### src/rtl/mem_access_pkg.sv
// Shared encodings for the memory access sequencer: access-size codes and FSM states.
package mem_access_pkg;

  localparam logic [1:0] SZ_BYTE = 2'b00;
  localparam logic [1:0] SZ_HALF = 2'b01;
  localparam logic [1:0] SZ_WORD = 2'b10;
  localparam logic [1:0] SZ_RSVD = 2'b11;

  typedef enum logic [1:0] {
    ST_IDLE    = 2'd0,
    ST_RD_WAIT = 2'd1,
    ST_WRITE   = 2'd2,
    ST_RESP    = 2'd3
  } state_e;

endpackage

### src/rtl/mem_lane_merge.sv
// Little-endian lane logic: extracts/extends load data and merges store data into a memory word.
module mem_lane_merge
  import mem_access_pkg::*;
(
  input  logic [1:0]  size_i,
  input  logic [1:0]  addr_lo_i,
  input  logic        signed_i,
  input  logic [31:0] rdata_i,
  input  logic [31:0] wdata_i,
  output logic [31:0] load_o,
  output logic [31:0] store_o
);

  logic [7:0]  byte_sel;
  logic [15:0] half_sel;

  always_comb begin
    byte_sel = rdata_i[{addr_lo_i, 3'b000} +: 8];
    half_sel = rdata_i[{addr_lo_i[1], 4'b0000} +: 16];
    load_o   = '0;
    store_o  = rdata_i;
    case (size_i)
      SZ_BYTE: begin
        load_o = {{24{signed_i & byte_sel[7]}}, byte_sel};
        store_o[{addr_lo_i, 3'b000} +: 8] = wdata_i[7:0];
      end
      SZ_HALF: begin
        load_o = {{16{signed_i & half_sel[15]}}, half_sel};
        store_o[{addr_lo_i[1], 4'b0000} +: 16] = wdata_i[15:0];
      end
      SZ_WORD: begin
        load_o  = rdata_i;
        store_o = wdata_i;
      end
      default: begin
        load_o  = '0;
        store_o = rdata_i;
      end
    endcase
  end

endmodule

### src/rtl/mem_access_seq.sv
// CPU load/store sequencer with read-modify-write for sub-word stores.
// Define MEM_ACCESS_ALIGN_CHECK_EN to fault misaligned halves/words instead of aligning them down.
module mem_access_seq
  import mem_access_pkg::*;
#(
  parameter int unsigned MEM_LAT = 1
) (
  input  logic        clk,
  input  logic        reset,
  input  logic        req_valid,
  output logic        req_ready,
  input  logic        req_write,
  input  logic [1:0]  req_size,
  input  logic        req_signed,
  input  logic [31:0] req_addr,
  input  logic [31:0] req_wdata,
  output logic        resp_valid,
  output logic [31:0] resp_rdata,
  output logic        resp_fault,
  output logic [31:0] mem_addr,
  output logic        mem_wr,
  output logic [31:0] mem_wdata,
  input  logic [31:0] mem_rdata
);

  state_e      state_q, state_d;
  logic [31:0] addr_q, addr_d;
  logic [31:0] wdata_q, wdata_d;
  logic [1:0]  size_q, size_d;
  logic        signed_q, signed_d;
  logic        write_q, write_d;
  logic        fault_q, fault_d;
  logic [1:0]  cnt_q, cnt_d;
  logic        req_fault;
  logic [31:0] load_data, store_word;

  always_comb begin
    req_fault = (req_size == SZ_RSVD);
`ifdef MEM_ACCESS_ALIGN_CHECK_EN
    if ((req_size == SZ_HALF) && req_addr[0])
      req_fault = 1'b1;
    if ((req_size == SZ_WORD) && (req_addr[1:0] != 2'b00))
      req_fault = 1'b1;
`endif
  end

  always_comb begin
    state_d  = state_q;
    addr_d   = addr_q;
    wdata_d  = wdata_q;
    size_d   = size_q;
    signed_d = signed_q;
    write_d  = write_q;
    fault_d  = fault_q;
    cnt_d    = cnt_q;
    case (state_q)
      ST_IDLE: begin
        if (req_valid) begin
          addr_d   = req_addr;
          wdata_d  = req_wdata;
          size_d   = req_size;
          signed_d = req_signed;
          write_d  = req_write;
          fault_d  = req_fault;
          cnt_d    = 2'(MEM_LAT - 1);
          if (req_fault)
            state_d = ST_RESP;
          else if (req_write && (req_size == SZ_WORD))
            state_d = ST_WRITE;
          else
            state_d = ST_RD_WAIT;
        end
      end
      ST_RD_WAIT: begin
        // Sub-word stores fall through to WRITE once the old word has arrived.
        if (cnt_q == 2'd0)
          state_d = write_q ? ST_WRITE : ST_RESP;
        else
          cnt_d = cnt_q - 2'd1;
      end
      ST_WRITE: state_d = ST_RESP;
      ST_RESP:  state_d = ST_IDLE;
      default:  state_d = ST_IDLE;
    endcase
  end

  always_ff @(posedge clk or posedge reset) begin
    if (reset) begin
      state_q  <= ST_IDLE;
      addr_q   <= '0;
      wdata_q  <= '0;
      size_q   <= '0;
      signed_q <= 1'b0;
      write_q  <= 1'b0;
      fault_q  <= 1'b0;
      cnt_q    <= '0;
    end else begin
      state_q  <= state_d;
      addr_q   <= addr_d;
      wdata_q  <= wdata_d;
      size_q   <= size_d;
      signed_q <= signed_d;
      write_q  <= write_d;
      fault_q  <= fault_d;
      cnt_q    <= cnt_d;
    end
  end

  mem_lane_merge u_lane (
    .size_i   (size_q),
    .addr_lo_i(addr_q[1:0]),
    .signed_i (signed_q),
    .rdata_i  (mem_rdata),
    .wdata_i  (wdata_q),
    .load_o   (load_data),
    .store_o  (store_word)
  );

  always_comb begin
    req_ready  = (state_q == ST_IDLE);
    resp_valid = (state_q == ST_RESP);
    resp_fault = resp_valid & fault_q;
    resp_rdata = (resp_valid && !write_q && !fault_q) ? load_data : '0;
    mem_addr   = {addr_q[31:2], 2'b00};
    mem_wr     = (state_q == ST_WRITE);
    mem_wdata  = mem_wr ? store_word : '0;
  end

endmodule

### config.mk
export PLATFORM = asap7
export DESIGN_NAME = mem_access_seq
export DESIGN_NICKNAME = d
export VERILOG_FILES = /design/src/rtl/mem_access_pkg.sv /design/src/rtl/mem_lane_merge.sv /design/src/rtl/mem_access_seq.sv
export SDC_FILE = /design/constraint.sdc
export NUM_CORES = 1
export LEC_CHECK = 0
export ABC_AREA = 1
export BUFFER_PORTS_ARGS = -buffer_cell BUFx2_ASAP7_75t_R
export CAP_MARGIN = 10
export CORE_MARGIN = 0.5
export CORE_UTILIZATION = 25
export CORNER = TC
export DETAILED_ROUTE_END_ITERATION = 7
export PLACE_DENSITY = 0.49
export SYNTH_ARGS = -nofsm -noshare
export SYNTH_HDL_FRONTEND = slang
export SYNTH_HIERARCHICAL = 1
export SYNTH_MINIMUM_KEEP_SIZE = 0
export SYNTH_SLANG_ARGS = --single-unit
### constraint.sdc
# times in ps, capacitances in fF
create_clock -name clk -period 340 [get_ports clk]
set_input_delay 68 -clock clk [delete_from_list [all_inputs] [get_ports clk]]
set_output_delay 68 -clock clk [all_outputs]
set_load 5 [all_outputs]
=== Word level (Yosys, flattened, before mapping) ===
Cells that the tools add are included.

* Register bits after elaboration: 73
* Input bits: 103
* Output and inout bits: 100
* Word-level logic and storage cells: 57

* Add/sub/neg operators: 3
* Eq/ne operators: 10
* Shift-type cells: 6
* Muxes and demuxes: 15
* Bitwise operators: 3
* Reduce and logical (&&, ||, !) cells: 12

{| class="wikitable"
|+ Operators with widths
! kind !! count
|-
| one-hot mux 32 bit (3 select lines) || 2
|-
| bitwise mux 32 bit || 2
|-
| two-way mux 32 bit || 2
|-
| variable shift 16 x 7 -> 32 bit (first input constant) || 1
|-
| variable shift 8 x 7 -> 32 bit (first input constant) || 1
|-
| variable part select 16 x 7 -> 32 bit || 1
|-
| variable part select 32 x 6 -> 16 bit || 1
|-
| variable part select 32 x 6 -> 8 bit || 1
|-
| variable part select 8 x 7 -> 32 bit || 1
|-
| negator 5 -> 7 bit || 2
|-
| two-way mux 2 bit || 6
|-
| == test 2 bit (second input constant) || 5
|-
| one-hot mux 2 bit (4 select lines) || 1
|-
| logical NOT 2 bit || 3
|-
| inequality test 2 bit (second input constant) || 3
|-
| == test 2 x 1 -> 1 bit (second input constant) || 2
|-
| one-hot mux 2 bit (2 select lines) || 1
|-
| AND reduction 2 bit || 2
|-
| AND 1 bit || 3
|-
| logical AND 1 bit || 3
|-
| AND reduction 3 bit || 1
|-
| logical NOT 1 bit || 2
|-
| nonzero test 2 bit || 1
|-
| subtractor 2 x 1 -> 2 bit (second input constant) || 1
|-
| two-way mux 1 bit || 1
|}

=== Logic depth before layout (Yosys ltp) ===
Gate-level depths: netlist (run 1).

* Word-level depth: 6
* Mapped depth: 10
* Mapped depth without buffers: 8

=== By module ===
The synthesis (run 1) kept the hierarchy.

{| class="wikitable"
|+ By module, submodules not included
! module !! times used !! cells each !! area an instance (um^2) !! sequential area each (um^2)
|-
| mem_access_seq || 1 || 439 || 60.638 || 27.673
|-
| mem_lane_merge || 1 || 361 || 38.098 || 0.000
|}

=== Worst setup path after synthesis (run 1) ===
OpenSTA, ideal clock, no wires.

* Kind: register to output
* Start point: register addr_q[1]
* End point: output mem_wdata[26]
* Arrival: 280.8 ps
* Data required time: 272.0 ps
* Setup slack: -8.8 ps
* Cell stages (with the launch flop): 9
* Path buffers: 2
* Cells stage by stage: DFFASRHQNx1 INVx1 INVx3 OA21x2 BUFx3 BUFx4f AOI22x1 NAND2x1 AND3x1

* Word-level cells in the longest chain between the ends: 5
* Elaborated cells on any way between the ends: 10
* Those cells by class: add/sub (2); shift (4); mux (4)

{| class="wikitable"
|+ Ends and longest elaborated chain
! item !! RTL line !! text
|-
| from (decl) || mem_access_seq.sv:27 || <nowiki>logic [31:0] addr_q, addr_d;</nowiki>
|-
| from (signal assigned) || mem_access_seq.sv:99 || <nowiki>addr_q <= addr_d;</nowiki>
|-
| negator 5 -> 7 bit, on equally long branches || mem_lane_merge.sv:29, mem_lane_merge.sv:25 ||
|-
| variable part select 16 x 7 -> 32 bit (tied with other cells) || mem_lane_merge.sv:29 || <nowiki>store_o[{addr_lo_i[1], 4'b0000} +: 16] = wdata_i[15:0];</nowiki>
|-
| bitwise mux 32 bit, on equally long branches || mem_lane_merge.sv:29, mem_lane_merge.sv:25 ||
|-
| one-hot mux 32 bit (3 select lines) * || mem_lane_merge.sv:22 || <nowiki>case (size_i)</nowiki>
|-
| via store_word[26] || mem_access_seq.sv:35 || <nowiki>logic [31:0] load_data, store_word;</nowiki>
|-
| two-way mux 32 bit * || mem_access_seq.sv:126 || <nowiki>mem_wdata = mem_wr ? store_word : '0;</nowiki>
|-
| to (decl) || mem_access_seq.sv:22 || <nowiki>output logic [31:0] mem_wdata,</nowiki>
|}

The timed path passes the listed nets; every way through them passes the cells marked *.

=== Worst setup path in the final report (run 1) ===
* Start point: register size_q[0]
* End point: output resp_rdata[8]

* Word-level cells in the longest chain between the ends: 3
* Elaborated cells on any way between the ends: 5
* Those cells by class: eq/ne (2); mux (2); reduce/logical (1)

{| class="wikitable"
|+ Ends and longest elaborated chain
! item !! RTL line !! text
|-
| from (decl) || mem_access_seq.sv:29 || <nowiki>logic [1:0] size_q, size_d;</nowiki>
|-
| from (signal assigned) || mem_access_seq.sv:101 || <nowiki>size_q <= size_d;</nowiki>
|-
| == test 2 bit (tied with other cells) || mem_lane_merge.sv:22 ||
|-
| one-hot mux 32 bit (3 select lines) * || mem_lane_merge.sv:22 ||
|-
| via load_data[8] || mem_access_seq.sv:35 ||
|-
| two-way mux 32 bit * || mem_access_seq.sv:123 || <nowiki>resp_rdata = (resp_valid && !write_q && !fault_q) ? load_data : '0;</nowiki>
|-
| to (decl) || mem_access_seq.sv:18 || <nowiki>output logic [31:0] resp_rdata,</nowiki>
|}

Marks and branches as above.

==> results of run 1 <==
[cells in the mapped netlist, types with 2 or more instances]
master         n  area (um^2)
BUFx2         52         3.79
NAND3x1       21         3.37
INVx2          3        0.175
AO21x1         2        0.175
NAND3x2        2        0.583
NAND2x1       85         7.44
NOR2x2         8         1.17
AOI22x1       23         3.35
AND3x1        51         4.46
AND2x4        30         4.37
BUFx6f        12         1.75
OAI21x1       59         6.88
OA21x2         3        0.306
BUFx3         19         1.66
NOR2x1        98         8.57
INVx1        100         4.37
BUFx4f         4        0.467
OA22x2         3        0.437
INVx3          3        0.219
AOI21x1      124         14.5
OAI22x1        8         1.17
AND2x2         5        0.437
NAND2x2        4        0.583
DFFASRHQNx1   73         27.7
[how the worst max path moves through the flow]
stage | startpoint | end | slack, ps | depth (start not counted)
2_1_floorplan | size_q[1] | mem_wdata[14] | 3 | 10
3_3_place_gp | size_q[0] | mem_wdata[18] | -10 | 9
3_5_place_dp | size_q[0] | mem_wdata[18] | -12 | 9
4_1_cts | size_q[1] | resp_rdata[12] | -74 | 11
5_1_grt | size_q[0] | resp_rdata[12] | -85 | 10
6_report | size_q[0] | resp_rdata[8] | -68 | 10
[metrics by stage]
stage | total power, mW | setup TNS (ps) | setup WS, ps | instance area, um^2
6_report | 2.63 | -3930 | -68.4 | 129
5_1_grt | 2.74 | -4936 | -84.7 | 129
4_1_cts | 2.59 | -4186 | -73.9 | 126
3_5_place_dp | 2.34 | -242 | -11.8 | 121
3_3_place_gp | 2.33 | -193 | -9.97 | 121
2_1_floorplan | 1.97 | 0 | 2.69 | 102
[power by group through the flow]
stage	combinational, mW	sequential, mW	clock [mW]
floorplan	1.45	0.523	0
global placement	1.80	0.536	0
detailed placement	1.80	0.534	0
CTS	1.89	0.529	0.173
global route	2.02	0.537	0.180
finish	1.93	0.527	0.167
[logic make-up (layout without fill, tap and decap cells)]
kind of cell	Yosys count	in the layout	share of synthesized area [%]
and+or+nand+nor	306	306	31.6
AOI/OAI and AO/OA	223	223	27.3
buffers and inverters	196	408	13.0
DFF	73	73	28.0
other	2	75	0.0886
[flip-flops by register name (all words and copies together), names as in the netlist]
name and cells:
signed_q 1, write_q 1, state_q 2, wdata_q 32, size_q 2, addr_q 32, fault_q 1, cnt_q 2
[cells in the final DEF, fill, tap and decap left out]
cell / netlist / routed
INVx1: 100 / 95
OAI22x1: 8 / 8
BUFx8: 0 / 1
INVx4: 1 / 5
DFFASRHQNx1: 73 / 73
BUFx6f: 12 / 65
INVx2: 3 / 8
NAND3x2: 2 / 6
OA21x2: 3 / 3
NOR3x1: 1 / 1
TIEHIx1: 1 / 73
AND3x1: 51 / 51
AOI22x1: 23 / 23
BUFx4f: 4 / 4
AOI21x1: 124 / 124
OA22x2: 3 / 3
BUFx10: 0 / 2
AO21x1: 2 / 2
INVx3: 3 / 3
BUFx4: 0 / 9
OAI21x1: 59 / 59
INVx8: 1 / 1
BUFx3: 19 / 74
NAND2x2: 4 / 8
OR3x1: 1 / 1
BUFx12f: 0 / 2
BUFx24: 0 / 2
AND2x2: 5 / 4
NAND2x1: 85 / 81
NOR2x1: 98 / 91
NOR2x2: 8 / 15
TIELOx1: 1 / 2
AND2x4: 30 / 31
NAND3x1: 21 / 17
AOI211x1: 1 / 1
BUFx2: 52 / 137
[area by class of cell]
type / instances / area, um^2 / area share (%)
Clock buffer: 11 / 1.30 / 1.00
Clock inverter: 4 / 0.321 / 0.248
Inverter: 108 / 5.10 / 3.94
Multi-Input combinational cell: 529 / 59.4 / 45.9
Sequential cell: 73 / 27.7 / 21.4
Tap cell: 146 / 4.26 / 3.29
Tie cell: 75 / 3.28 / 2.54
Timing Repair Buffer: 285 / 28.0 / 21.7
[repair_timing]
action                     4_1_cts  5_1_grt
pin swaps                       31       24
gates cloned                     3        2
setup buffers                    8        7
resized for setup              121       48
setup endpoints to repair       65       65
[per-layer routing]
| metal | up-vias | wire length [um] |
|---|---|---|
| M4 | 96 | 245 |
| M6 | 0 | 0 |
| M1 | 3019 | - |
| M2 | 4169 | 1140 |
| M5 | 0 | 100 |
| M7 | - | 0 |
| M3 | 414 | 1330 |
[critical path: cells and delay by family (launching register included)]
kind | cells | cell delay (ps)
flops | 1 | 66
compound gates | 2 | 32
buf+inv | 5 | 110
simple gates | 3 | 60
==> reports/metrics.csv, run 1 <==
metric,value,unit
antenna diode count,0,
Reg2Reg Capture Point,wdata_q[12],
post-synthesis sequential area ratio,28.0,%
Fmax,2450,MHz
Area growth syn-to-layout,31.0,%
Post-DRT Antenna Nets,0,
Placed Cells,1197,
P per Cell Area,20300,nW/um^2
CP most frequent cell,BUFx6f,
WHS,19.3,ps
CTS tree,done,
hpwl dp,2.31,mm
Ports,203,
Die ar.,436,um^2
crit start category,register,
share of cells above drive strength 1,35.3,%
Final WS setup,-68.4,ps
"number of standard cells in the layout, taps in and fillers out",1231,
vias per cell,6.25,
Synth Instances,800,
initial drt markers,118,
hold crit path type,primary input to register,
FF-to-FF setup slack,52,ps
Power Internal,1.26,mW
clock tree buffer depth,2,
IO buf count,200,
sink of the worst hold path,addr_q[5],
crit-path max FO,8,
skew final,4.30,ps
final setup violation count,64,
RD Place Congestion,0.591,
worst path cell trace,INVx2 > BUFx6f > BUFx6f > NAND3x2 > BUFx6f > NOR2x2 > AOI21x1 > OAI21x1 > AND2x4 > BUFx6f,
Sequential Power Share,20.1,%
Seq cells post-synth,73,
yosys warns,33,
status,"finished, violations left",
drt first pass iters,3,
Starting Density,25.3,%
Clock transition at path regs,25,ps
routing usage on M4,2.71,%
DIE WIDTH,20.9,um
CP arrival,340,ps
failing checks,setup timing,
RSZ-0062 raised after global routing,yes,
clk root buf,BUFx4,
Critical Path RT,272,ps
static leakage,114,nW
slowest cell delay on critical path,66,ps
Sw Share,51.9,%
final core utilization,33.1,%
origin of the critical flop-to-flop path,state_q[0],
CTS Sinks,73,
crit share post-route,120,%
Total Routing Usage GR,7.86,%
"Hold-fix buffers, CTS",0,
vias after detailed routing,7698,
first-pass GRT wire length,4.18,mm
commonest register cell after synthesis,DFFASRHQNx1,
WL/cell,2.29,um
worst vdd ir,4.53,mV
GRT overflow,0,
Hold Path Origin,req_addr[5],
worst r2r path cells,5,
Synth cell types,32,
maxcap violations,0,
Post-Route WL,2.81,mm
Core ar.,391,um^2
Vert. Die Dim,20.9,um
H-tree depth,3,
Clk pwr share,6.3,%
worst-skew pair later-pin latency,64,ps
"Slew Viols, Final",0,
M3 usage,15.6,%
largest net degree at the start of global routing,74,
number of global-route vias before repair,7368,
Final Hold Fails,0,
DRC,0,
Async SR Flop Fraction,100,%
hold depth,3,
Comb power frac,73.6,%
Nets,1184,
Mapped Area,98.7,um^2
headroom to the max-slew limit,57.0,%
most used routing layer,M2,
Net Sw Power,1.36,mW
crit path time final,408,ps
CP Class,register to output pin,
crit path capture type,output pin,
number of CTS-inserted buffers,9,
fill count,2006,
Avg Inst Size Synth,0.123,um^2
Worst-Margin Slew,137,ps
M2 Usage GRT,17.9,%
slowest CP cell,DFFASRHQNx1,
row count,73,
(Power assumes the default switching activity.)
==> inputs of run 2 (changes only) <==
CORE_ASPECT_RATIO = 0.8   (was not set)
==> run 2 against run 1 <==
  * Critical endpoint is now mem_wdata[15]
  * Critical path depth decreased by 1
  * Worst setup slack improved by 7.5 ps
  * Sequential share of layout area increased by 0.21 points
  * Clock skew decreased by 1.3 ps
  * Clock power increased by 26%
  * The run still ends with setup timing unresolved
  * Routed wire length decreased by 0.28%
  * Largest cell class unchanged
  * Via count increased by 3.2%
  * Sequential power about the same
==> reports/metrics.csv, run 2 (same netlist as run 1, synthesis figures left out) <==
metric,value,unit
skew final,2.98,ps
Total Routing Usage GR,7.89,%
status,"finished, violations left",
clock tree buffer depth,2,
share of cells above drive strength 1,34.7,%
"commonest non-fill, non-tap cell in the layout",BUFx2,
CTS tree,done,
crit path capture type,output pin,
worst r2r path cells,5,
crit path time final,401,ps
H-tree depth,3,
row count,65,
Area growth syn-to-layout,29.7,%
RD Place Congestion,0.597,
antenna diode count,0,
critical path launch point,size_q[0],
number of CTS-inserted buffers,9,
Post-DRT Antenna Nets,0,
crit-path max FO,8,
wl on M2,1.26,mm
crit share post-route,118,%
failing checks,setup timing,
Post-Route WL,2.81,mm
RSZ-0062 raised after global routing,yes,
Critical Path RT,272,ps
Core ar.,389,um^2
hpwl dp,2.32,mm
slowest cell delay on critical path,61,ps
Worst-Margin Slew,111,ps
Highest Signal Layer,M5,
initial drt markers,134,
GRT overflow,0,
WL/cell,2.31,um
hold crit path type,primary input to async pin,
DRC,0,
slowest CP cell,DFFASRHQNx1,
first-pass GRT wire length,4.17,mm
crit start category,register,
vias after detailed routing,7946,
Buf/Inv on CP,4,
Fmax,2490,MHz
Ports,203,
headroom to the max-slew limit,65.3,%
P per Cell Area,20600,nW/um^2
Starting Density,25.4,%
Reg2Reg Capture Point,addr_q[18],
Die ar.,436,um^2
worst vdd ir,3.99,mV
origin of the critical flop-to-flop path,state_q[0],
number of global-route vias before repair,7475,
final core utilization,33.0,%
largest net degree at the start of global routing,65,
Final WS setup,-60.9,ps
fill count,1954,
CTS Sinks,73,
Vert. Die Dim,18.8,um
Pwr Total,2.64,mW
M4 Wirelength,203,um
vias per cell,6.54,
maxcap violations,0,
clk root buf,BUFx8,
drt first pass iters,4,
final setup violation count,64,
"commonest cells after routing, fill and taps aside","BUFx2, AOI21x1, INVx1",
worst path cell trace,INVx1 > BUFx6f > NOR2x2 > INVx4 > NOR2x2 > AOI22x1 > NAND2x1 > AND3x1 > BUFx3,
CP arrival,333,ps
"Hold-fix buffers, CTS",0,
Final Hold Fails,0,
DIE WIDTH,23.2,um
CP Class,register to output pin,
CP most frequent cell,NOR2x2,
static leakage,113,nW
worst-skew pair later-pin latency,55,ps
"Slew Viols, Final",0,
IO buf count,200,
M3 routed WL,1.18,mm
Clock transition at path regs,18,ps
FF-to-FF setup slack,65,ps
largest registers,"addr_q: 32 flops, wdata_q: 32 flops",
Nets,1183,
Top delay family on crit path,simple AND/OR/NAND/NOR gates,
setup_tns,-3406,ps
Crit path depth,9,
[run 2: how the worst max path moves through the flow]
stage / end / slack (ps)
5_1_grt: resp_rdata[9] / -77
6_report: mem_wdata[15] / -61
3_5_place_dp: mem_wdata[4] / -21
3_3_place_gp: mem_wdata[1] / -17
2_1_floorplan: mem_wdata[14] / 3
4_1_cts: resp_rdata[9] / -62
[run 2: worst reg2reg max path, delay by kind of cell (launching register included)]
family / cells / stage delay, ps
compound gates: 1 / 16
buf+inv: 2 / 82
flops: 1 / 72
simple gates: 2 / 84
[run 2: final cells by class]
| class | instances | area (um^2) | area share [%] |
|---|---|---|---|
| Multi-Input combinational cell | 529 | 58.7 | 45.8 |
| Sequential cell | 73 | 27.7 | 21.6 |
| Timing Repair Buffer | 283 | 27.1 | 21.2 |
| Inverter | 108 | 5.16 | 4.03 |
| Tap cell | 130 | 3.79 | 2.96 |
| Tie cell | 75 | 3.28 | 2.56 |
| Clock buffer | 9 | 1.57 | 1.23 |
| Clock inverter | 7 | 0.671 | 0.524 |
| Timing Repair inverter | 1 | 0.102 | 0.0797 |
[run 2: metrics by stage]
stage	hold slack (ps)	cells	worst slack (ps)	cell area [um^2]
after CTS	9.73	1213	-62.3	128
after floorplan	56.0	873	2.69	102
after global routing	8.95	1215	-76.9	128
after global placement	57.4	1185	-16.9	120
after detailed placement	58.0	1185	-20.8	120
final	12.5	1215	-60.9	128
[run 2: per-layer routing]
layer  vias up  track usage [%]
M7           -                0
M6           0                0
M5           0             2.82
M4         170             2.29
M3         448             13.5
M2        4306             20.2
M1        3022                -
[run 2: what timing repair did]
action	in CTS	in global routing
setup buffers	11	2
pin swaps	39	12
cloned	2	1
resized for setup	149	10
setup endpoints to repair	64	64
[run 2: report_power, final]
part	switching, mW	leakage, nW	internal (mW)
Clock	0.108	2.97	0.102
Combinational	1.17	96.6	0.732
Sequential	0.0954	13.8	0.433
